`config.mk`:
```
export PLATFORM = asap7
export DESIGN_NAME = dram_arbiter
export DESIGN_NICKNAME = d
export VERILOG_FILES = /design/src/rtl/dram_arbiter.sv
export SDC_FILE = /design/constraint.sdc
export NUM_CORES = 1
export LEC_CHECK = 0
export ABC_AREA = 1
export BUFFER_PORTS_ARGS = -buffer_cell BUFx4_ASAP7_75t_R
export CORE_AREA = 0.5 0.5 13.5 13.7
export CORNER = BC
export CTS_CLUSTER_DIAMETER = 30
export DETAILED_ROUTE_END_ITERATION = 6
export DIE_AREA = 0 0 14 14.2
export HOLD_SLACK_MARGIN = 8.0
export PLACE_DENSITY = 0.79
export SLEW_MARGIN = 40
export SYNTH_ARGS = -nofsm -noshare
export SYNTH_HDL_FRONTEND = slang
export SYNTH_SLANG_ARGS = --single-unit
```
`constraint.sdc`:
```
# times in ps, capacitances in fF
create_clock -name clk -period 240 [get_ports clk]
set_clock_uncertainty 15 [all_clocks]
set_input_delay 48 -clock clk [delete_from_list [all_inputs] [get_ports clk]]
set_output_delay 48 -clock clk [all_outputs]
set_load 0.5 [all_outputs]
```
`src/rtl/dram_arbiter.sv`:
```
// -----------------------------------------------------------------------------
// dram_arbiter
//
// Two-port round-robin arbiter and sequencer in front of the single-port dram
// data memory. Exactly one dram access is in flight at a time. Port 0 is the
// load/store unit and port 1 is DMA/debug.
//
// Ports:
//   clk, reset_n                 clock (rising edge), async active-low reset
//   pN_req/rnw/addr/wdata        request command from requester N (N = 0, 1)
//   pN_gnt                       one-cycle pulse: command accepted
//   pN_rvalid/rdata              one-cycle read-valid pulse, data held after it
//   pN_err                       one-cycle pulse: access was out of range
//   mem_address/write_data/
//   mem_read_not_write/mem_cs    registered command to the dram
//   mem_read_data                dram registered read data (valid only the
//                                cycle after a cs=1 read edge)
//   dbg_state, dbg_ptr           current FSM state and round-robin pointer
//
// Handshake: a requester raises pN_req with its command fields and holds all
// of them stable until it sees pN_gnt high; it may drop or change the request
// at the edge that ends the gnt cycle. A request that is not granted is never
// lost; it is simply served on a later IDLE edge.
// -----------------------------------------------------------------------------
module dram_arbiter #(
    parameter int ADDRESS_BUS_WIDTH = 8,
    parameter int DATA_BUS_WIDTH    = 24,
    parameter int NUM_ADDRESS       = 256
) (
    input  logic                          clk,
    input  logic                          reset_n,
    input  logic                          p0_req,
    input  logic                          p0_rnw,
    input  logic [ADDRESS_BUS_WIDTH-1:0]  p0_addr,
    input  logic [DATA_BUS_WIDTH-1:0]     p0_wdata,
    input  logic                          p1_req,
    input  logic                          p1_rnw,
    input  logic [ADDRESS_BUS_WIDTH-1:0]  p1_addr,
    input  logic [DATA_BUS_WIDTH-1:0]     p1_wdata,
    output logic                          p0_gnt,
    output logic                          p0_rvalid,
    output logic [DATA_BUS_WIDTH-1:0]     p0_rdata,
    output logic                          p0_err,
    output logic                          p1_gnt,
    output logic                          p1_rvalid,
    output logic [DATA_BUS_WIDTH-1:0]     p1_rdata,
    output logic                          p1_err,
    output logic [ADDRESS_BUS_WIDTH-1:0]  mem_address,
    output logic [DATA_BUS_WIDTH-1:0]     mem_write_data,
    output logic                          mem_read_not_write,
    output logic                          mem_cs,
    input  logic [DATA_BUS_WIDTH-1:0]     mem_read_data,
    output logic [1:0]                    dbg_state,
    output logic                          dbg_ptr
);

    typedef enum logic [1:0] {
        IDLE   = 2'd0,
        ISSUE  = 2'd1,
        RDWAIT = 2'd2
    } state_t;

    state_t state;
    logic   ptr;       // port that wins when both request
    logic   win;       // port owning the access in flight
    logic   win_rnw;
    logic   win_ok;    // access in flight is inside the implemented range

    // Zero-extend to 33 bits so the compare is exact for any address width.
    function automatic logic in_range(input logic [ADDRESS_BUS_WIDTH-1:0] a);
        return 33'(a) < 33'(NUM_ADDRESS);
    endfunction

    logic                         any_req;
    logic                         sel;
    logic                         sel_rnw;
    logic [ADDRESS_BUS_WIDTH-1:0] sel_addr;
    logic [DATA_BUS_WIDTH-1:0]    sel_wdata;

    always_comb begin
        any_req   = p0_req | p1_req;
        // Lone requester wins; on contention the pointer port wins.
        sel       = (p0_req && p1_req) ? ptr : p1_req;
        sel_rnw   = sel ? p1_rnw   : p0_rnw;
        sel_addr  = sel ? p1_addr  : p0_addr;
        sel_wdata = sel ? p1_wdata : p0_wdata;
    end

    assign dbg_state = state;
    assign dbg_ptr   = ptr;

    always_ff @(posedge clk or negedge reset_n) begin
        if (!reset_n) begin
            state              <= IDLE;
            ptr                <= 1'b0;
            win                <= 1'b0;
            win_rnw            <= 1'b1;
            win_ok             <= 1'b1;
            p0_gnt             <= 1'b0;
            p1_gnt             <= 1'b0;
            p0_rvalid          <= 1'b0;
            p1_rvalid          <= 1'b0;
            p0_err             <= 1'b0;
            p1_err             <= 1'b0;
            p0_rdata           <= '0;
            p1_rdata           <= '0;
            mem_address        <= '0;
            mem_write_data     <= '0;
            mem_read_not_write <= 1'b1;
            mem_cs             <= 1'b0;
        end else begin
            // Pulse outputs default low; the cases below raise them for one cycle.
            p0_gnt    <= 1'b0;
            p1_gnt    <= 1'b0;
            p0_rvalid <= 1'b0;
            p1_rvalid <= 1'b0;
            p0_err    <= 1'b0;
            p1_err    <= 1'b0;

            case (state)
                IDLE: begin
                    if (any_req) begin
                        mem_address        <= sel_addr;
                        mem_write_data     <= sel_wdata;
                        mem_read_not_write <= sel_rnw;
                        mem_cs             <= in_range(sel_addr);
                        win                <= sel;
                        win_rnw            <= sel_rnw;
                        win_ok             <= in_range(sel_addr);
                        p0_gnt             <= ~sel;
                        p1_gnt             <= sel;
                        ptr                <= ~sel;
                        state              <= ISSUE;
                    end
                end

                ISSUE: begin
                    // The dram samples cs at this edge: a write commits here,
                    // a read produces data for the RDWAIT cycle.
                    mem_cs <= 1'b0;
                    if (win_rnw) begin
                        state <= RDWAIT;
                    end else begin
                        p0_err <= ~win & ~win_ok;
                        p1_err <= win & ~win_ok;
                        state  <= IDLE;
                    end
                end

                RDWAIT: begin
                    // mem_read_data is only driven in this cycle, and only
                    // when cs was actually raised for an in-range address.
                    if (win) begin
                        p1_rvalid <= 1'b1;
                        p1_err    <= ~win_ok;
                        p1_rdata  <= win_ok ? mem_read_data : '0;
                    end else begin
                        p0_rvalid <= 1'b1;
                        p0_err    <= ~win_ok;
                        p0_rdata  <= win_ok ? mem_read_data : '0;
                    end
                    state <= IDLE;
                end

                default: state <= IDLE;
            endcase
        end
    end

endmodule
```
== Word-level counts from Yosys, hierarchy flattened ==
Cells that the tools add are included.
Cells by class
  muxes and demuxes: 17
  bitwise operators: 3
  eq/ne operators: 3
  reductions and logical operators: 7
Operator list (count)
  $mux W24: 1
  $mux W1: 11
  $mux W8: 1
  $reduce_and A2 Y1: 4
  $mux W2: 2
  $pmux W2 S2: 1
  $eq A2 B1 Y1 const B: 1
  $eq A2 B2 Y1 const B: 1
  $logic_not A2 Y1: 1
  $ne A2 B2 Y1 const B: 1
  $not A1 Y1: 2
  $pmux W1 S2: 1
  $reduce_bool A2 Y1: 1
  $logic_and A1 B1 Y1: 1
  $or A1 B1 Y1: 1
Word-level totals
  logic and storage cells: 43
  flip-flop bits (word level): 90

== Logic depth before layout (Yosys ltp) ==
  depth after elaboration: 5
  gate-level depth with buffers: 7
  mapped depth without buffers: 5

== Least setup slack after synthesis ==
No wires, ideal clock.
  path type: input-to-reg
  from: input p0_req
  to: register mem_address[0]
  data arrival time: 147.6 ps
  setup time: 15.0 ps
  path slack: 62.4 ps
  cell stages on the path: 7
  cell sequence: BUFx3 NOR2x2 NOR2x2 BUFx6f BUFx6f OAI21x1 NAND2x1
Between the ends
  longest elaborated chain between the ends: 3
RTL lines
  start: declaration: RTL line 32  | input logic p0_req,
  $logic_and A1 B1 Y1: RTL line 83  | sel = (p0_req && p1_req) ? ptr : p1_req;
  $mux W1: RTL line 83
  $mux W8: RTL line 85  | sel_addr = sel ? p1_addr : p0_addr;
  end signal: assignment: RTL line 123  | mem_address <= sel_addr;
  end: declaration: RTL line 48  | output logic [ADDRESS_BUS_WIDTH-1:0] mem_address,
Several ways; a longest one is shown, not always the timed one.
A chain may end at the register's enable or synchronous reset.

== Worst setup path after layout ==
  from: register ptr (netlist: dbg_ptr)
  to: output dbg_ptr
RTL lines
  start: declaration: RTL line 64  | logic ptr;
  start signal: assignment: RTL line 132  | ptr <= ~sel;
  end: declaration: RTL line 54  | output logic dbg_ptr
No word-level cell between the ends.

==> qor.txt <==
STATUS
----------------------------------------------------------------------
Run status                                                   completed

DETAILED ROUTING
----------------------------------------------------------------------
Total number of vias                                              5522
M2 wire length                                                  594 µm
Aggregate routed wire length                                   1520 µm
Routed wire length on M4                                        187 µm
Routed length on M3                                             677 µm
Routed length per instance                                     1.59 µm
Vias/cell                                                         5.76
Post-route DRC violation count                                       0
Antenna-violating nets left                                          0
First-pass iteration count of the detailed router                    3
Detailed router's first-iteration violation count                  136

TIMING
----------------------------------------------------------------------
Actual slew at the worst max-slew pin                           129 ps
Final hold violation count                                           0
Total negative slack                                              0 ps
Final slew viol count                                                0
Setup-failing EPs final                                              0
Final critical-path required period                             230 ps
Setup repair after global routing missed its margin              false
Fmax achieved                                                 4350 MHz
Relative max-transition margin                                   59.8%
Final Cycle Share                                                95.8%
Final setup slack of the worst path                            10.1 ps
Worst hold slack across all endpoints                          9.88 ps

CLOCK TREE
----------------------------------------------------------------------
Num Clock Sinks                                                     90
Clock latency on the worst-skew pair                             49 ps
Htree depth                                                          3
Buffer levels on the longest clock path                              2
Clock root buffer master                                  BUFx4_ASAP7_75t_R
Clock tree from TritonCTS                                         done
Clk slew on worst S/H paths                                      23 ps
Number of gates resized after CTS                                    0
Cts bufs inserted                                                    9

WORST SETUP PATH
----------------------------------------------------------------------
Classification of the worst setup path                    flip-flop to output pin
Cells along the critical path                             BUFx6f > INVx1 > BUFx4
Critical Path Slowest Stage Cell                          DFFASRHQNx1_ASAP7_75t_R
Worst endpoint required time                                    177 ps
CP Launch Type                                               flip-flop
Crit path arrival time                                          167 ps
Endpoint type of the worst setup path                       output pin
Largest stage delay on the critical path                         48 ps
Crit Path Max Fanout                                                35

POWER
----------------------------------------------------------------------
Peak supply drop                                             0.00960 V
Power per cell area                                       31800 mW/mm²
Total power of the final layout                                3.26 mW
Cell leakage power                                             48.2 nW

FLOORPLANNING
----------------------------------------------------------------------
Initial core utilization                                         44.2%
Horizontal die dimension                                         14 µm
Std cell rows                                                       48
Top Ports                                                          185
Vertical extent of the die                                     14.2 µm
Area of the die                                                199 µm²
Core Footprint                                                 168 µm²

LOGIC SYNTHESIS
----------------------------------------------------------------------
Syn Std Cell Area                                             74.2 µm²
Average footprint of a synthesized cell                      0.131 µm²
Count of unique library cells instantiated by Yosys                 21
Synthesized netlist cell count                                     565
Proportion of synthesized chip area in sequential cells          46.0%
Warning count from the yosys run                                     1
Flops & latches, synth                                              90

PLACED DESIGN
----------------------------------------------------------------------
Post-detail-place hpwl                                         1110 µm
Routability cong.                                                0.571
Placement-stage cell area                                     98.4 µm²
Port Buffer Count                                                  182
Worst-case setup slack after placement                         38.5 ps

FINISH
----------------------------------------------------------------------
Final layout net count                                             952
Leading cell type in the layout, fill and taps excluded   BUFx4_ASAP7_75t_R
Area taken by multi-input logic gates                         29.7 µm²
Antenna Cells                                                        0
Filler cell count in the final layout                              887
Synthesis-to-layout area growth                                  37.9%
Most frequent cells in the layout                         191 x BUFx4_ASAP7_75t_R, 158 x INVx1_ASAP7_75t_R, 118 x NAND2x1_ASAP7_75t_R, 90 x DFFASRHQNx1_ASAP7_75t_R, 90 x TIEHIx1_ASAP7_75t_R
Area taken by flip-flops and latches                          34.1 µm²
Share of cells above drive strength 1                            34.6%
Post-route cell area                                           102 µm²

HOLD PATH
----------------------------------------------------------------------
Worst hold path class                                     primary input to flip-flop

GRT
----------------------------------------------------------------------
Overall fraction of global-route tracks in use                   9.66%
Global-route wire length before repair                         2440 µm
Vias in the first global route                                    5199
Pin count of the biggest net entering global routing                58
Overflow left after global routing                                   0

FLOW RUN
----------------------------------------------------------------------
Max cap viols                                                        0

==> sequential cells by signal, indices dropped and copies added, names as in the netlist, 2 cells and up <==
register and cells:
mem_write_data 24, dbg_state 2, p0_rdata 24, p1_rdata 24
mem_address 8
==> power breakdown <==
part / leakage, nW / internal (mW) / switching (mW)
combinational: 36.3 / 0.974 / 0.785
clock: 1.38 / 0.150 / 0.205
sequential: 10.6 / 0.979 / 0.165
total: 48.2 / 2.10 / 1.15
==> repair_timing <==
action	4_1_cts	5_1_grt
endpoints found under the hold margin	87	2
hold buffers	27	1
setup buffers	0	1
setup endpoints to repair	0	1
==> critical path, delay by kind of cell (launching register included) <==
family                 cells  cell delay [ps]
DFF                        1               48
buffers and inverters      3               55
==> routing by layer <==
metal / GRT usage, % / vias to the layer above / share of wire, %
M7: 0 / - / 0
M6: 0 / 0 / 0
M5: 3.16 / 0 / 4.0
M4: 3.31 / 85 / 12
M3: 18.0 / 394 / 45
M2: 23.3 / 2867 / 39
M1: - / 2176 / -
==> worst paths after layout <==
| path | from | endpoint | slack (ps) | depth (start not counted) |
|---|---|---|---|---|
| max | dbg_ptr$_DFFE_PN0P_ | dbg_ptr | 10 | 3 |
| min in group asynchronous | reset_n | p1_rdata[14]$_DFFE_PN0P_ | 18 | 3 |
| min | p0_wdata[7] | mem_write_data[7]$_DFFE_PN0P_ | 10 | 5 |
| max in group asynchronous | reset_n | p1_rdata[4]$_DFFE_PN0P_ | 116 | 4 |
| min reg2reg | win$_DFFE_PN0P_ | win$_DFFE_PN0P_ | 28 | 1 |
| max reg2reg | dbg_state[0]$_DFFE_PN0P_ | p0_rdata[8]$_DFFE_PN0P_ | 30 | 5 |
==> Yosys cell counts (all sizes together) <==
master | n | share of area (%)
OA21 | 48 | 6.6
TIELO | 1 | 0.059
DFFASRHQN | 90 | 46
AOI21 | 33 | 5.2
TIEHI | 1 | 0.059
OAI21 | 36 | 5.7
NAND2 | 119 | 14
NOR2 | 4 | 0.63
AOI211 | 32 | 7.5
INV | 161 | 9.5
AO21 | 2 | 0.24
AND3 | 1 | 0.12
BUF | 37 | 4.3
==> logic make-up (layout without fill, tap and decap cells) <==
kind of cell / Yosys count / count (layout) / synth area share, %
AO/OA/AOI/OAI: 151 / 151 / 25.2
buffers and inverters: 198 / 406 / 13.8
flip-flops: 90 / 90 / 46.0
other: 2 / 92 / 0.118
AND/OR/NAND/NOR: 124 / 124 / 14.8
==> per-stage QoR <==
stage	std cells	utilization, %
final	959	60.9
after global routing	959	60.9
after CTS	957	60.8
after detailed placement	914	58.6
after global placement	914	58.6
after floorplan	655	-
==> layout make-up <==
cell class	instances	area share, %
Timing Repair Buffer	229	22.3
Clock inverter	5	0.413
Inverter	161	6.93
Tap cell	96	2.74
Tie cell	92	3.93
Multi-Input combinational cell	275	29.1
Sequential cell	90	33.3
Clock buffer	11	1.30
(Power assumes the default switching activity.)
